Note: the PDK is modified. The flow below ran on IHP SG13G2 with a modified .lib file, in which the cells' delays, pin capacitances and power were randomly rescaled. The results are therefore not those of the original IHP SG13G2. The other PDK files (.lef, .gds, wire RC) are unchanged.

### src/rtl/intt_butterfly_if.sv
// intt_butterfly_if
//   Bundles the operand side and the result side of the inverse-NTT
//   Cooley-Tukey butterfly.
//   master : drives q, in_valid, in_halve, A, B, W; receives out_valid, E, O
//   slave  : the butterfly itself
//   DW     : coefficient / modulus width in bits
interface intt_butterfly_if #(
    parameter int DW = 16
);
    logic [DW-1:0] q;
    logic          in_valid;
    logic          in_halve;
    logic [DW-1:0] A;
    logic [DW-1:0] B;
    logic [DW-1:0] W;
    logic          out_valid;
    logic [DW-1:0] E;
    logic [DW-1:0] O;

    modport master (
        output q, in_valid, in_halve, A, B, W,
        input  out_valid, E, O
    );

    modport slave (
        input  q, in_valid, in_halve, A, B, W,
        output out_valid, E, O
    );
endinterface

### src/rtl/intt_butterfly.sv
// intt_butterfly
//   Fully pipelined Cooley-Tukey butterfly for the inverse NTT:
//     t = B*W mod q,  E = (A + t) [/2] mod q,  O = (A - t) [/2] mod q
//   One butterfly per cycle, latency MUL_LAT + 2 cycles, no backpressure.
//   Ports:
//     clk   : rising-edge clock
//     reset : asynchronous, active-high; clears input stage, A/valid/halve
//             delay lines and outputs (multiplier pipe is not reset, its
//             contents are qualified by the valid line)
//     bus   : intt_butterfly_if.slave (q, in_valid, in_halve, A, B, W ->
//             out_valid, E, O)
//   Parameters:
//     DW      : coefficient width; q must be odd and below 2^(DW-1)
//     MUL_LAT : modular multiplier latency in cycles, must be >= 2
module intt_butterfly #(
    parameter int DW      = 16,
    parameter int MUL_LAT = 4
) (
    input logic             clk,
    input logic             reset,
    intt_butterfly_if.slave bus
);

    // ------------------------------------------------------------------
    // Stage 0: input registers
    // ------------------------------------------------------------------
    logic [DW-1:0] a_in_d, a_in_q;
    logic [DW-1:0] b_in_d, b_in_q;
    logic [DW-1:0] w_in_d, w_in_q;
    logic          vld_in_d, vld_in_q;
    logic          hlv_in_d, hlv_in_q;

    always_comb begin
        a_in_d   = bus.A;
        b_in_d   = bus.B;
        w_in_d   = bus.W;
        vld_in_d = bus.in_valid;
        hlv_in_d = bus.in_halve;
    end

    always_ff @(posedge clk or posedge reset) begin
        if (reset) begin
            a_in_q   <= '0;
            b_in_q   <= '0;
            w_in_q   <= '0;
            vld_in_q <= 1'b0;
            hlv_in_q <= 1'b0;
        end else begin
            a_in_q   <= a_in_d;
            b_in_q   <= b_in_d;
            w_in_q   <= w_in_d;
            vld_in_q <= vld_in_d;
            hlv_in_q <= hlv_in_d;
        end
    end

    // ------------------------------------------------------------------
    // Stage 1: modular multiplier, MUL_LAT cycles
    //   cycle 1       : raw product register
    //   cycle 2       : bit-serial restoring reduction mod q, registered
    //   cycles 3..LAT : retiming slack for the reduction
    // ------------------------------------------------------------------
    logic [2*DW-1:0] prod_d, prod_q;
    logic [DW:0]     rem;
    logic [DW-1:0]   red;
    logic [DW-1:0]   t_pipe_d [MUL_LAT-1];
    logic [DW-1:0]   t_pipe_q [MUL_LAT-1];

    always_comb begin
        prod_d = b_in_q * w_in_q;
    end

    // Remainder stays below q < 2^(DW-1), so one shifted-in bit never
    // overflows DW+1 bits and one conditional subtract per bit suffices.
    always_comb begin
        rem = '0;
        for (int unsigned i = 0; i < 2 * DW; i++) begin
            rem = {rem[DW-1:0], prod_q[2*DW-1-i]};
            if (rem >= {1'b0, bus.q}) begin
                rem = rem - {1'b0, bus.q};
            end
        end
        red = DW'(rem);
    end

    always_comb begin
        t_pipe_d[0] = red;
        for (int unsigned i = 1; i < MUL_LAT - 1; i++) begin
            t_pipe_d[i] = t_pipe_q[i-1];
        end
    end

    always_ff @(posedge clk) begin
        prod_q   <= prod_d;
        t_pipe_q <= t_pipe_d;
    end

    // ------------------------------------------------------------------
    // A / valid / halve delay lines, MUL_LAT deep to stay aligned with t
    // ------------------------------------------------------------------
    logic [DW-1:0]      a_dly_d [MUL_LAT];
    logic [DW-1:0]      a_dly_q [MUL_LAT];
    logic [MUL_LAT-1:0] vld_dly_d, vld_dly_q;
    logic [MUL_LAT-1:0] hlv_dly_d, hlv_dly_q;

    always_comb begin
        a_dly_d[0]   = a_in_q;
        vld_dly_d[0] = vld_in_q;
        hlv_dly_d[0] = hlv_in_q;
        for (int unsigned i = 1; i < MUL_LAT; i++) begin
            a_dly_d[i]   = a_dly_q[i-1];
            vld_dly_d[i] = vld_dly_q[i-1];
            hlv_dly_d[i] = hlv_dly_q[i-1];
        end
    end

    always_ff @(posedge clk or posedge reset) begin
        if (reset) begin
            for (int unsigned i = 0; i < MUL_LAT; i++) begin
                a_dly_q[i] <= '0;
            end
            vld_dly_q <= '0;
            hlv_dly_q <= '0;
        end else begin
            a_dly_q   <= a_dly_d;
            vld_dly_q <= vld_dly_d;
            hlv_dly_q <= hlv_dly_d;
        end
    end

    // ------------------------------------------------------------------
    // Stage 2: modular add / subtract, optional halving, output register
    // ------------------------------------------------------------------
    // x/2 mod q: an odd x is made even by adding the (odd) modulus first.
    function automatic logic [DW:0] halve_mod(input logic [DW:0] x,
                                              input logic [DW:0] m);
        logic [DW:0] y;
        y = x[0] ? (x + m) : x;
        return y >> 1;
    endfunction

    logic [DW:0]   q_ext;
    logic [DW:0]   ad_ext;
    logic [DW:0]   t_ext;
    logic [DW:0]   s_raw, s_mod;
    logic [DW:0]   d_raw, d_mod;
    logic          halve_d;
    logic [DW-1:0] e_d, e_q;
    logic [DW-1:0] o_d, o_q;
    logic          out_vld_d, out_vld_q;

    always_comb begin
        q_ext   = {1'b0, bus.q};
        ad_ext  = {1'b0, a_dly_q[MUL_LAT-1]};
        t_ext   = {1'b0, t_pipe_q[MUL_LAT-2]};
        halve_d = hlv_dly_q[MUL_LAT-1];

        s_raw = ad_ext + t_ext;
        s_mod = (s_raw >= q_ext) ? (s_raw - q_ext) : s_raw;

        // Bit DW is the borrow of the DW+1-bit difference.
        d_raw = ad_ext - t_ext;
        d_mod = d_raw[DW] ? (d_raw + q_ext) : d_raw;

        e_d       = DW'(halve_d ? halve_mod(s_mod, q_ext) : s_mod);
        o_d       = DW'(halve_d ? halve_mod(d_mod, q_ext) : d_mod);
        out_vld_d = vld_dly_q[MUL_LAT-1];
    end

    always_ff @(posedge clk or posedge reset) begin
        if (reset) begin
            e_q       <= '0;
            o_q       <= '0;
            out_vld_q <= 1'b0;
        end else begin
            e_q       <= e_d;
            o_q       <= o_d;
            out_vld_q <= out_vld_d;
        end
    end

    assign bus.E         = e_q;
    assign bus.O         = o_q;
    assign bus.out_valid = out_vld_q;

endmodule

### src/flat_wrapper.sv
// flat-port wrapper written by rule: the top's interface ports become plain ports
module intt_butterfly_flat 
#(
    parameter int DW      = 16,
    parameter int MUL_LAT = 4
)
  (clk, reset, bus_q, bus_in_valid, bus_in_halve, bus_A, bus_B, bus_W, bus_out_valid, bus_E, bus_O);
  intt_butterfly_if #(.DW(DW)) bus_i ();
  input logic clk;
  input logic reset;
  input wire logic [$bits(bus_i.q)-1:0] bus_q;
  input wire logic [$bits(bus_i.in_valid)-1:0] bus_in_valid;
  input wire logic [$bits(bus_i.in_halve)-1:0] bus_in_halve;
  input wire logic [$bits(bus_i.A)-1:0] bus_A;
  input wire logic [$bits(bus_i.B)-1:0] bus_B;
  input wire logic [$bits(bus_i.W)-1:0] bus_W;
  output wire logic [$bits(bus_i.out_valid)-1:0] bus_out_valid;
  output wire logic [$bits(bus_i.E)-1:0] bus_E;
  output wire logic [$bits(bus_i.O)-1:0] bus_O;
  assign bus_i.q = bus_q;
  assign bus_i.in_valid = bus_in_valid;
  assign bus_i.in_halve = bus_in_halve;
  assign bus_i.A = bus_A;
  assign bus_i.B = bus_B;
  assign bus_i.W = bus_W;
  assign bus_out_valid = bus_i.out_valid;
  assign bus_E = bus_i.E;
  assign bus_O = bus_i.O;
  intt_butterfly #(.DW(DW), .MUL_LAT(MUL_LAT)) u_core (.clk(clk), .reset(reset), .bus(bus_i));
endmodule
### config.mk
export PLATFORM = ihp-sg13g2
export DESIGN_NAME = intt_butterfly_flat
export DESIGN_NICKNAME = d
export VERILOG_FILES = /design/src/rtl/intt_butterfly_if.sv /design/src/rtl/intt_butterfly.sv /design/src/flat_wrapper.sv
export SDC_FILE = /design/constraint.sdc
export NUM_CORES = 2
export LEC_CHECK = 0
export BUFFER_PORTS_ARGS = -buffer_cell sg13g2_buf_2
export CORE_MARGIN = 20
export CORE_UTILIZATION = 45
export CTS_CLUSTER_DIAMETER = 150
export DETAILED_ROUTE_END_ITERATION = 8
export HOLD_SLACK_MARGIN = 0.03
export LIB_FILES = /design/modified/sg13g2_stdcell_typ_1p20V_25C.lib
export PLACE_DENSITY_LB_ADDON = 0.12
export SYNTH_ARGS = -nofsm -noshare
export SYNTH_HDL_FRONTEND = slang
export SYNTH_SLANG_ARGS = --single-unit
### constraint.sdc
create_clock -name clk -period 29.4 [get_ports clk]
set_input_delay 2.94 -clock clk [delete_from_list [all_inputs] [get_ports clk]]
set_output_delay 2.94 -clock clk [all_outputs]
set_load 0.005 [all_outputs]
### ihp-sg13g2_excerpts/config.mk
# Excerpt of ihp-sg13g2/config.mk
# A value set with ?= is a default, which the design's own settings replace.
export DONT_USE_CELLS += \
sg13g2_lgcp_1 \
sg13g2_sighold \
sg13g2_slgcp_1 \
sg13g2_dfrbp_2
export CORE_MARGIN ?= 17.5
export PLACE_DENSITY ?= 0.65
export MIN_ROUTING_LAYER    ?= Metal2
export MAX_ROUTING_LAYER    ?= Metal5
### ihp-sg13g2_excerpts/tech.lef
# Excerpt of ihp-sg13g2/lef/sg13g2_tech.lef
LAYER Metal2
  TYPE ROUTING ;
  DIRECTION VERTICAL ;
  PITCH 0.48 ;
  WIDTH 0.20 ;
END Metal2
LAYER Metal3
  TYPE ROUTING ;
  DIRECTION HORIZONTAL ;
  PITCH 0.42 ;
  WIDTH 0.20 ;
END Metal3
LAYER Metal4
  TYPE ROUTING ;
  DIRECTION VERTICAL ;
  PITCH 0.48 ;
  WIDTH 0.20 ;
END Metal4
LAYER Metal5
  TYPE ROUTING ;
  DIRECTION HORIZONTAL ;
  PITCH 0.42 ;
  WIDTH 0.20 ;
END Metal5
# Excerpt of ihp-sg13g2/lef/sg13g2_stdcell.lef
SITE CoreSite
  CLASS CORE ;
  SIZE 0.48 BY 3.78 ;
END CoreSite
### ihp-sg13g2_excerpts/setRC.tcl
# Excerpt of ihp-sg13g2/setRC.tcl
# kohm/um and pF/um, for estimates until the routed wires are extracted.
set_layer_rc -layer Metal2 -resistance 2.53519E-03 -capacitance 1.69121E-04
set_layer_rc -layer Metal3 -resistance 1.54329E-03 -capacitance 1.82832E-04
set_layer_rc -layer Metal4 -resistance 6.31424E-04 -capacitance 1.66454E-04
set_layer_rc -layer Metal5 -resistance 6.84051E-04 -capacitance 8.57431E-05
set_wire_rc -signal -resistance 2.07259E-03 -capacitance 1.73072E-04
set_wire_rc -clock -resistance 2.48603E-03 -capacitance 1.44812E-04
### ihp-sg13g2_excerpts/modified/cells.lib
/* modified .lib: these are not the original PDK's values */
/* An excerpt, not the whole library; the values are the modified ones that the flow read. Cells:
   for some kinds of gate, the type with the most total area after synthesis. Some cells of the
   worst setup path after layout are included. Some of that path's arcs have their delay table, with
   only the index points near the path's slews and loads. Of an arc's conditions, only those that
   set its delay on the path are kept. Further tables are examples, with their first few index
   points only. Other cells, attributes and tables are omitted. */
/* /design/modified/sg13g2_stdcell_typ_1p20V_25C.lib (modified) */
library (sg13g2_stdcell_typ_1p20V_25C) {
  delay_model : table_lookup;
  capacitive_load_unit (1,pf);
  leakage_power_unit : "1pW";
  time_unit : "1ns";
  voltage_unit : "1V";
  nom_voltage : 1.2;
  power_lut_template (POWER_7x7ds1) {
    variable_1 : input_transition_time;
    variable_2 : total_output_net_capacitance;
  }
  lu_table_template (TIMING_DELAY_7x7ds1) {
    variable_1 : input_net_transition;
    variable_2 : total_output_net_capacitance;
  }
  power_lut_template (passive_POWER_7x1ds1) {
    variable_1 : input_transition_time;
  }
  cell (sg13g2_a21oi_1) {
    area : 9.072;
    cell_leakage_power : 191.177;
    pin (Y) {
      direction : "output";
      function : "!((A1*A2)+B1)";
      max_capacitance : 0.3;
    }
    pin (A1) {
      direction : "input";
      capacitance : 0.00304406;
    }
    pin (A2) {
      direction : "input";
      capacitance : 0.00307998;
    }
    pin (B1) {
      direction : "input";
      capacitance : 0.00290707;
    }
  }
  cell (sg13g2_a22oi_1) {
    area : 10.8486;
    pin (Y) {
      direction : "output";
      function : "!((A1*A2)+(B1*B2))";
      max_capacitance : 0.3;
      timing () {
        related_pin : "B2";
        timing_sense : negative_unate;
        timing_type : combinational;
        when : "(A1 * !A2)";
        cell_fall (TIMING_DELAY_7x7ds1) {
          index_1 ("0.0186, 0.0966");
          index_2 ("0.001, 0.0234");
          values ( \
            "0.0297583, 0.110517", \
            "0.0514713, 0.14656" \
          );
        }
      }
    }
    pin (A1) {
      direction : "input";
      capacitance : 0.00313465;
    }
    pin (A2) {
      direction : "input";
      capacitance : 0.00312665;
    }
    pin (B1) {
      direction : "input";
      capacitance : 0.00306825;
    }
    pin (B2) {
      direction : "input";
      capacitance : 0.00304554;
    }
  }
  cell (sg13g2_and2_1) {
    area : 9.072;
    cell_leakage_power : 227.056;
    pin (X) {
      direction : "output";
      function : "(A*B)";
      max_capacitance : 0.3;
    }
    pin (A) {
      direction : "input";
      capacitance : 0.00259341;
    }
    pin (B) {
      direction : "input";
      capacitance : 0.00258684;
    }
  }
  cell (sg13g2_and4_2) {
    area : 16.3296;
    pin (X) {
      direction : "output";
      function : "(A*B*C*D)";
      max_capacitance : 0.6;
      timing () {
        related_pin : "B";
        timing_sense : positive_unate;
        timing_type : combinational;
        cell_rise (TIMING_DELAY_7x7ds1) {
          index_1 ("0.0186, 0.0966");
          index_2 ("0.001, 0.0468");
          values ( \
            "0.130912, 0.214502", \
            "0.156891, 0.240426" \
          );
        }
      }
    }
    pin (A) {
      direction : "input";
      capacitance : 0.00242114;
    }
    pin (B) {
      direction : "input";
      capacitance : 0.00254243;
    }
    pin (C) {
      direction : "input";
      capacitance : 0.0025402;
    }
    pin (D) {
      direction : "input";
      capacitance : 0.00254704;
    }
  }
  cell (sg13g2_buf_16) {
    area : 45.36;
    cell_leakage_power : 1136.02;
    pin (X) {
      direction : "output";
      function : "A";
      max_capacitance : 4.8;
      internal_power () {
        related_pin : "A";
        rise_power (POWER_7x7ds1) {
          index_1 ("0.0186, 0.0966, 0.174");
          index_2 ("0.001, 0.3744");
          values ( \
            "0.0893619, 0.099445", \
            "0.0879568, 0.0949553", \
            "0.0893882, 0.0934215" \
          );
        }
      }
    }
    pin (A) {
      direction : "input";
      capacitance : 0.0184139;
    }
  }
  cell (sg13g2_buf_2) {
    area : 9.072;
    pin (X) {
      direction : "output";
      function : "A";
      max_capacitance : 0.6;
      timing () {
        related_pin : "A";
        timing_sense : positive_unate;
        timing_type : combinational;
        cell_fall (TIMING_DELAY_7x7ds1) {
          index_1 ("0.0186, 0.0966, 0.174");
          index_2 ("0.001, 0.0468");
          values ( \
            "0.0439543, 0.088249", \
            "0.0700767, 0.115307", \
            "0.087251, 0.133853" \
          );
        }
      }
    }
    pin (A) {
      direction : "input";
      capacitance : 0.0028288;
    }
  }
  cell (sg13g2_dfrbpq_1) {
    area : 48.9888;
    cell_leakage_power : 735.143;
    pin (Q) {
      direction : "output";
      function : "IQ";
      max_capacitance : 0.3;
      timing () {
        related_pin : "CLK";
        timing_sense : non_unate;
        timing_type : rising_edge;
        cell_rise (TIMING_DELAY_7x7ds1) {
          index_1 ("0.0186, 0.0966");
          index_2 ("0.001, 0.0234, 0.039");
          values ( \
            "0.0937872, 0.132934, 0.158923", \
            "0.11633, 0.155821, 0.18188" \
          );
        }
      }
    }
    pin (CLK) {
      direction : "input";
      capacitance : 0.00213265;
      internal_power () {
        rise_power (passive_POWER_7x1ds1) {
          index_1 ("0.0186, 0.0966");
          values ( \
            "0.0175644, 0.0169502" \
          );
        }
      }
    }
    pin (D) {
      direction : "input";
      capacitance : 0.00109311;
    }
    pin (RESET_B) {
      direction : "input";
      capacitance : 0.00391673;
    }
    ff (IQ,IQN) {
      clear : "RESET_B'";
      clocked_on : "CLK";
      next_state : "D";
    }
  }
  cell (sg13g2_inv_1) {
    area : 5.4432;
    cell_leakage_power : 101.435;
    pin (Y) {
      direction : "output";
      function : "!(A)";
      max_capacitance : 0.3;
      timing () {
        related_pin : "A";
        timing_sense : negative_unate;
        timing_type : combinational;
        cell_rise (TIMING_DELAY_7x7ds1) {
          index_1 ("0.0186, 0.0966, 0.174");
          index_2 ("0.001, 0.0234, 0.039");
          values ( \
            "0.0108993, 0.0449954, 0.0679126", \
            "0.0211117, 0.0675109, 0.0913413", \
            "0.0262134, 0.0853459, 0.111956" \
          );
        }
      }
    }
    pin (A) {
      direction : "input";
      capacitance : 0.00275275;
    }
  }
  cell (sg13g2_mux2_1) {
    area : 18.144;
    cell_leakage_power : 384.289;
    pin (X) {
      direction : "output";
      function : "(!S*A0)+(S*A1)";
      max_capacitance : 0.3;
      timing () {
        related_pin : "S";
        timing_sense : negative_unate;
        timing_type : combinational;
        when : "(A0 * !A1)";
        cell_fall (TIMING_DELAY_7x7ds1) {
          index_1 ("0.0186, 0.0966");
          index_2 ("0.001, 0.0234, 0.039");
          values ( \
            "0.105341, 0.15556, 0.183016", \
            "0.130714, 0.180878, 0.208427" \
          );
        }
      }
    }
    pin (A0) {
      direction : "input";
      capacitance : 0.00289177;
    }
    pin (A1) {
      direction : "input";
      capacitance : 0.00299999;
    }
    pin (S) {
      direction : "input";
      capacitance : 0.00525232;
    }
  }
  cell (sg13g2_nand2_1) {
    area : 7.2576;
    cell_leakage_power : 108.057;
    pin (Y) {
      direction : "output";
      function : "!(A*B)";
      max_capacitance : 0.3;
    }
    pin (A) {
      direction : "input";
      capacitance : 0.00331882;
    }
    pin (B) {
      direction : "input";
      capacitance : 0.00342484;
    }
  }
  cell (sg13g2_nand4_1) {
    area : 10.8864;
    pin (Y) {
      direction : "output";
      function : "!(A*B*C*D)";
      max_capacitance : 0.3;
      timing () {
        related_pin : "A";
        timing_sense : negative_unate;
        timing_type : combinational;
        cell_fall (TIMING_DELAY_7x7ds1) {
          index_1 ("0.0186, 0.0966");
          index_2 ("0.001, 0.0234");
          values ( \
            "0.0308568, 0.127553", \
            "0.0449733, 0.145531" \
          );
        }
      }
    }
    pin (A) {
      direction : "input";
      capacitance : 0.00330168;
    }
    pin (B) {
      direction : "input";
      capacitance : 0.00346189;
    }
    pin (C) {
      direction : "input";
      capacitance : 0.00348343;
    }
    pin (D) {
      direction : "input";
      capacitance : 0.00344924;
    }
  }
  cell (sg13g2_nor2_1) {
    area : 7.2576;
    cell_leakage_power : 140.141;
    pin (Y) {
      direction : "output";
      function : "!(A+B)";
      max_capacitance : 0.3;
    }
    pin (A) {
      direction : "input";
      capacitance : 0.00328393;
    }
    pin (B) {
      direction : "input";
      capacitance : 0.00315258;
    }
  }
  cell (sg13g2_nor4_2) {
    area : 21.7728;
    pin (Y) {
      direction : "output";
      function : "!(A+B+C+D)";
      max_capacitance : 0.6;
      timing () {
        related_pin : "B";
        timing_sense : negative_unate;
        timing_type : combinational;
        cell_rise (TIMING_DELAY_7x7ds1) {
          index_1 ("0.0186, 0.0966, 0.174");
          index_2 ("0.001, 0.0468, 0.078");
          values ( \
            "0.0798015, 0.285907, 0.424292", \
            "0.098829, 0.305931, 0.444593", \
            "0.111213, 0.321856, 0.460812" \
          );
        }
      }
    }
    pin (A) {
      direction : "input";
      capacitance : 0.00621959;
    }
    pin (B) {
      direction : "input";
      capacitance : 0.00617453;
    }
    pin (C) {
      direction : "input";
      capacitance : 0.00612582;
    }
    pin (D) {
      direction : "input";
      capacitance : 0.00597669;
    }
  }
  cell (sg13g2_o21ai_1) {
    area : 9.072;
    cell_leakage_power : 168.431;
    pin (Y) {
      direction : "output";
      function : "!((A1+A2)*B1)";
      max_capacitance : 0.3;
      timing () {
        related_pin : "A2";
        timing_sense : negative_unate;
        timing_type : combinational;
        cell_rise (TIMING_DELAY_7x7ds1) {
          index_1 ("0.0186, 0.0966");
          index_2 ("0.001, 0.0234, 0.039");
          values ( \
            "0.0532203, 0.196891, 0.2946", \
            "0.0799866, 0.229313, 0.327342" \
          );
        }
      }
    }
    pin (A1) {
      direction : "input";
      capacitance : 0.00296696;
    }
    pin (A2) {
      direction : "input";
      capacitance : 0.00293973;
    }
    pin (B1) {
      direction : "input";
      capacitance : 0.00282447;
    }
  }
  cell (sg13g2_or2_1) {
    area : 9.072;
    cell_leakage_power : 101.108;
    pin (X) {
      direction : "output";
      function : "(A+B)";
      max_capacitance : 0.3;
      timing () {
        related_pin : "A";
        timing_sense : positive_unate;
        timing_type : combinational;
        cell_rise (TIMING_DELAY_7x7ds1) {
          index_1 ("0.0186, 0.0966, 0.174");
          index_2 ("0.001, 0.0234, 0.039");
          values ( \
            "0.032129, 0.0697344, 0.0944912", \
            "0.0533123, 0.091216, 0.116003", \
            "0.0669733, 0.105372, 0.130136" \
          );
        }
      }
    }
    pin (A) {
      direction : "input";
      capacitance : 0.00214781;
    }
    pin (B) {
      direction : "input";
      capacitance : 0.00199849;
    }
  }
  cell (sg13g2_tiehi) {
    area : 7.2576;
    cell_leakage_power : 80.1312;
    pin (L_HI) {
      direction : "output";
      function : "1";
    }
  }
  cell (sg13g2_xnor2_1) {
    area : 14.5152;
    cell_leakage_power : 319.418;
    pin (Y) {
      direction : "output";
      function : "!(A^B)";
      max_capacitance : 0.3;
      timing () {
        related_pin : "A";
        timing_sense : positive_unate;
        timing_type : combinational;
        when : "B";
        cell_fall (TIMING_DELAY_7x7ds1) {
          index_1 ("0.0186, 0.0966");
          index_2 ("0.001, 0.0234, 0.039");
          values ( \
            "0.0391562, 0.0923725, 0.127725", \
            "0.0587037, 0.112032, 0.147466" \
          );
        }
      }
      internal_power () {
        related_pin : "B";
        rise_power (POWER_7x7ds1) {
          index_1 ("0.0186, 0.0966");
          index_2 ("0.001, 0.0234, 0.039");
          values ( \
            "0.0120115, 0.0119616, 0.0116891", \
            "0.0115024, 0.0117404, 0.0116826" \
          );
        }
      }
    }
    pin (A) {
      direction : "input";
      capacitance : 0.00466609;
    }
    pin (B) {
      direction : "input";
      capacitance : 0.0042233;
    }
  }
}
The following results are with the modified .lib, not the original.
Use of the excerpt's cells after synthesis --
Cells by type:
- xnor2_1 | count 1086, area of all instances 15763.5 um^2
- buf_16 | count 282, area of all instances 12791.5 um^2
- dfrbpq_1 | count 235, area of all instances 11512.4 um^2
- o21ai_1 | count 1004, area of all instances 9108.3 um^2
- nand2_1 | count 1134, area of all instances 8230.1 um^2
- nor2_1 | count 834, area of all instances 6052.8 um^2
- a21oi_1 | count 615, area of all instances 5579.3 um^2
- and2_1 | count 220, area of all instances 1995.8 um^2
- a22oi_1 | count 139, area of all instances 1508.0 um^2
- inv_1 | count 259, area of all instances 1409.8 um^2
- mux2_1 | count 71, area of all instances 1288.2 um^2
- or2_1 | count 142, area of all instances 1288.2 um^2
- buf_2 | count 122, area of all instances 1106.8 um^2
- nand4_1 | count 92, area of all instances 1001.5 um^2
- nor4_2 | count 31, area of all instances 675.0 um^2
- and4_2 | count 15, area of all instances 244.9 um^2
- tiehi | count 1, area of all instances 7.3 um^2
- other types (33) | count 3043, area of all instances 37830.2 um^2
- all cells | count 9325, area of all instances 117393.7 um^2

Worst setup path after layout, arc by arc --
Loads are pin plus wire capacitance. Wire resistance can move a delay away from a plain table lookup.
Start of the path: kind input-to-reg, arrival at the input port 2.9400 ns
Arcs:
- buf_2 | timing arc A->X, transitions fall->fall, wire delay to the input 0.0001 ns, input slew 0.0001 ns, load 0.0357 pF, cell delay 0.0700 ns
- nor2_2 | timing arc A->Y, transitions fall->rise, wire delay to the input 0.0017 ns, input slew 0.0481 ns, load 0.0195 pF, cell delay 0.0791 ns
- buf_8 | timing arc A->X, transitions rise->rise, wire delay to the input 0.0002 ns, input slew 0.0738 ns, load 0.0334 pF, cell delay 0.0681 ns
- buf_1 | timing arc A->X, transitions rise->rise, wire delay to the input 0.0023 ns, input slew 0.0228 ns, load 0.0210 pF, cell delay 0.0791 ns
- nand4_1 | timing arc A->Y, transitions rise->fall, wire delay to the input 0.0001 ns, input slew 0.0667 ns, load 0.0064 pF, cell delay 0.0633 ns
- buf_4 | timing arc A->X, transitions fall->fall, wire delay to the input 0.0001 ns, input slew 0.0586 ns, load 0.0231 pF, cell delay 0.0698 ns
- buf_1 | timing arc A->X, transitions fall->fall, wire delay to the input 0.0001 ns, input slew 0.0234 ns, load 0.0041 pF, cell delay 0.0449 ns
- buf_1 | timing arc A->X, transitions fall->fall, wire delay to the input 0.0000 ns, input slew 0.0164 ns, load 0.0052 pF, cell delay 0.0447 ns
- buf_1 | timing arc A->X, transitions fall->fall, wire delay to the input 0.0001 ns, input slew 0.0184 ns, load 0.0095 pF, cell delay 0.0528 ns
- buf_1 | timing arc A->X, transitions fall->fall, wire delay to the input 0.0002 ns, input slew 0.0274 ns, load 0.0097 pF, cell delay 0.0560 ns
- buf_1 | timing arc A->X, transitions fall->fall, wire delay to the input 0.0002 ns, input slew 0.0280 ns, load 0.0096 pF, cell delay 0.0560 ns
- buf_1 | timing arc A->X, transitions fall->fall, wire delay to the input 0.0002 ns, input slew 0.0277 ns, load 0.0048 pF, cell delay 0.0475 ns
- [... 366 more ...]
- nand2_1 | timing arc B->Y, transitions rise->fall, wire delay to the input 0.0000 ns, input slew 0.0434 ns, load 0.0053 pF, cell delay 0.0331 ns
- xnor2_1 | timing arc A->Y, transitions fall->fall, wire delay to the input 0.0000 ns, input slew 0.0334 ns, load 0.0178 pF, cell delay 0.0825 ns
- buf_1 | timing arc A->X, transitions fall->fall, wire delay to the input 0.0003 ns, input slew 0.0654 ns, load 0.0082 pF, cell delay 0.0651 ns
- a21oi_2 | timing arc A1->Y, transitions fall->rise, wire delay to the input 0.0001 ns, input slew 0.0256 ns, load 0.0058 pF, cell delay 0.0509 ns
- a22oi_1 | timing arc B2->Y, transitions rise->fall, wire delay to the input 0.0001 ns, input slew 0.0569 ns, load 0.0078 pF, cell delay 0.0671 ns
- o21ai_1 | timing arc A1->Y, transitions fall->rise, wire delay to the input 0.0001 ns, input slew 0.0688 ns, load 0.0047 pF, cell delay 0.1015 ns
- a22oi_1 | timing arc B1->Y, transitions rise->fall, wire delay to the input 0.0000 ns, input slew 0.0766 ns, load 0.0076 pF, cell delay 0.0758 ns
- o21ai_1 | timing arc A2->Y, transitions fall->rise, wire delay to the input 0.0001 ns, input slew 0.0731 ns, load 0.0030 pF, cell delay 0.0853 ns
- and4_2 | timing arc B->X, transitions rise->rise, wire delay to the input 0.0000 ns, input slew 0.0667 ns, load 0.0262 pF, cell delay 0.1926 ns
- mux2_1 | timing arc S->X, transitions rise->fall, wire delay to the input 0.0007 ns, input slew 0.0734 ns, load 0.0082 pF, cell delay 0.1392 ns
- nor4_2 | timing arc B->Y, transitions fall->rise, wire delay to the input 0.0001 ns, input slew 0.0368 ns, load 0.0048 pF, cell delay 0.1014 ns
- xnor2_1 | timing arc B->Y, transitions rise->rise, wire delay to the input 0.0000 ns, input slew 0.0784 ns, load 0.0015 pF, cell delay 0.0519 ns
At the end point: arrival time 32.5395 ns, data required time 29.5171 ns, path slack -3.0224 ns

The following results are with the modified .lib, not the original.
==> results.md <==
- Global-route wire length before repair: between 400 and 500 mm
- DR WL/cell: 25.17 um
- Remaining antenna violation count: 0
- Netlist Area Pre-Place: ~120,000 sq um
- Grt total ovfl: 0
- Worst-Skew Late Latency: 200 ps
- Setup tns final: -47,310 ps
- Status: finished, violations left
- Vias per cell: about 6.0
- Tapcells: 0
- Clk slew on worst S/H paths: around 20 ps
- I/O pin cnt: 101
- Drt pass-1 iters: 5
- Ys flop type: dfrbpq_1
- Slowest cell on crit path: a221oi_1
- CTS sink count: ~240
- Multi-input gate area: just under 80,000 sq um
- Max Cap Violations: 0
- Overall routing resource usage: 0.1204
- Final Cycle Share: 1.103
- Area Overhead vs Synth: 3.646%
- Port Buf Inserts: 100
- Mean post-synth cell area: 12.59 sq um
- Die W: 550.8 um
- Die span in y: between 500 and 600 um
- CTS tree: done
- Tmin final: 32,420 ps
- Cells after Synth: 9,325
- Vias: between 60,000 and 70,000
- Max Fclk: 30.84 MHz
- Most frequent cells in the layout: 3,056 x buf_1, 1,130 x nand2_1, 1,086 x xnor2_1, 1,004 x o21ai_1, 809 x nor2_1
- Fraction of final layout cells sized beyond drive strength 1: 0.1082
- RSZ-0062 raised after global routing: true
- Routed wire length: 293.6 mm
- Hold_buf cts: 0
- Setup ws final: -3022 ps
- Final setup fails: 16
- Residual DRC: 0
- Initial DRC Count: 4,020
- Slew margin rel.: 0.7783
- Core Area: 258,400 sq um
- Hold Vio Cnt, Final: 0
- Root buffer cell: buf_16
- Ys Warns: 1
- Crit. End Element: register
- Max-fanout violation count: 0
- Cell variety after synth: 50
- Failing checks: negative setup slack
- Worst setup SP type: primary input
- Routability cong.: between 0.5 and 0.6
- H-tree levels: 3
- CTS buffer count: 41
- Largest net degree at the start of global routing: 9
- Final net count: 11,730
- Area occupied by registers: around 12,000 sq um
- Sequential fraction of the synthesis area: 0.09807
- Worst Path Required: 29,520 ps
- Seq cells post-synth: ~240
- WS Path Type: primary input to register
- Clk_skew: around 20 ps
- Die ar.: 303,300 sq um
- Hold Path Class: register to register
- Filler cell count: 16,940
- Initial Util: 0.4542
- Row count: 134
- Most used cell, CP: buf_1
- CP peak stage delay: around 190 ps
- Vias in the first global route: around 66,000
- HPWL after detailed placement: approximately 240 mm
- Most common cell after layout, fill and taps aside: buf_1
- Crit-path max FO: 8
- Top delay family on crit path: compound AO/OA/AOI/OAI gates
- WP buf/inv: 158
- Slew @ Worst Pin: 555.9 ps
- Antenna violations before repair: 2
- Longest Clk Path Bufs: 3
- Fin. max-slew vios: 0
- R2R setup slack: -220 ps
- CP arrival: 32,540 ps
==> what timing repair did <==
action | 4_1_cts | 5_1_grt
endpoints found under the setup margin | 16 | 16
setup buffers | 396 | 262
pin swaps | 273 | 391
resized for setup | 120 | 129
==> worst register-to-register path, delay by kind of cell, from the launching register on <==
kind / cells / stage delay [ps]
flops: 1 / 130
mux: 4 / 460
compound gates: 142 / 13190
xor+xnor: 12 / 820
buf+inv: 151 / 9170
simple gates: 74 / 5690
==> worst paths after layout <==
path / cells after the start / end / from
setup / recovery: 390 / u_core.t_pipe_d[17] / bus_q[14]
hold reg to reg: 0 / u_core.a_dly_q[8] / u_core.a_dly_d[8]
min in group asynchronous: 2 / u_core.vld_dly_q[2] / reset
max in group asynchronous: 7 / u_core.a_dly_d[46] / reset
hold / removal: 0 / u_core.a_dly_q[8] / u_core.a_dly_d[8]
setup reg to reg: 383 / u_core.t_pipe_d[17] / u_core.prod_q[31]
==> area by class of cell <==
class / instances / area share
Clock inverter: 4 / 0.0003281
Clock buffer: 42 / 0.01534
Timing Repair Buffer: 3563 / 0.2278
Sequential cell: 235 / 0.09461
Tie cell: 80 / 0.004772
Multi-Input combinational cell: 7427 / 0.6416
Inverter: 311 / 0.01543
Antenna cell: 2 / 0.00008947
==> state kept, by name (all words and copies together), names as in the netlist, 16 cells and up <==
signal / cells
u_core.w_in_q: 16
u_core.bus.O: 16
u_core.bus.E: 16
u_core.t_ext: 16
u_core.prod_q: 32
u_core.t_pipe_d: 32
u_core.b_in_q: 16
u_core.a_in_q: 16
u_core.a_dly_d: 48
u_core.a_dly_q: 16
==> kinds of logic after synthesis <==
group	after synthesis	synth area share
xor gates and xnor gates	1305	0.1614
AOI/OAI and AO/OA	2332	0.2057
and+or+nand+nor	3695	0.2769
muxes	95	0.01552
other	1	0.00006182
buffers and inverters	1662	0.2423
DFF	235	0.09807
==> layer usage <==
metal   GRT usage  vias up  routed length, um
Metal2     0.2858    31490             143400
Metal4   0.006377       29              18190
Metal1          -    35520                  -
Metal3     0.1978     2481             131800
Metal5          0        -                245
==> synthesized netlist by cell type (all sizes together) (27+ instances only) <==
cell type,instances,share of area
inv,311,0.016
nand2,1181,0.074
xnor2,1086,0.13
buf,1351,0.23
and3,81,0.0088
xor2,219,0.027
o21ai,1004,0.078
mux2,92,0.015
or2,186,0.015
or3,68,0.0077
a221oi,205,0.025
nand3,253,0.020
nand4,92,0.0085
nor2b,75,0.0059
nand3b,58,0.0063
or4,27,0.0035
and2,248,0.020
nor2,916,0.059
a22oi,139,0.013
and4,48,0.0062
nor3,229,0.020
a21o,242,0.027
dfrbpq,235,0.098
a21oi,742,0.063
nor4,77,0.010
nand2b,156,0.013
==> metrics by stage <==
step | utilization | hold WS (ps) | setup slack [ps] | instances | cell area, sq um
floorplan | - | 108.4 | -1967 | 9404 | 118100
global placement | 0.4410 | 108.5 | -2249 | 11000 | 114000
detailed placement | 0.4410 | 108.7 | -2815 | 11000 | 114000
CTS | 0.4616 | 78.63 | -1728 | 11440 | 119300
global route | 0.4708 | 83.55 | -4951 | 11660 | 121700
finish | 0.4708 | 103.9 | -3022 | 11660 | 121700
Power is left out: the tool's default activity adds up to more than one toggle a clock period on the data nets, which glitch-free logic cannot reach.
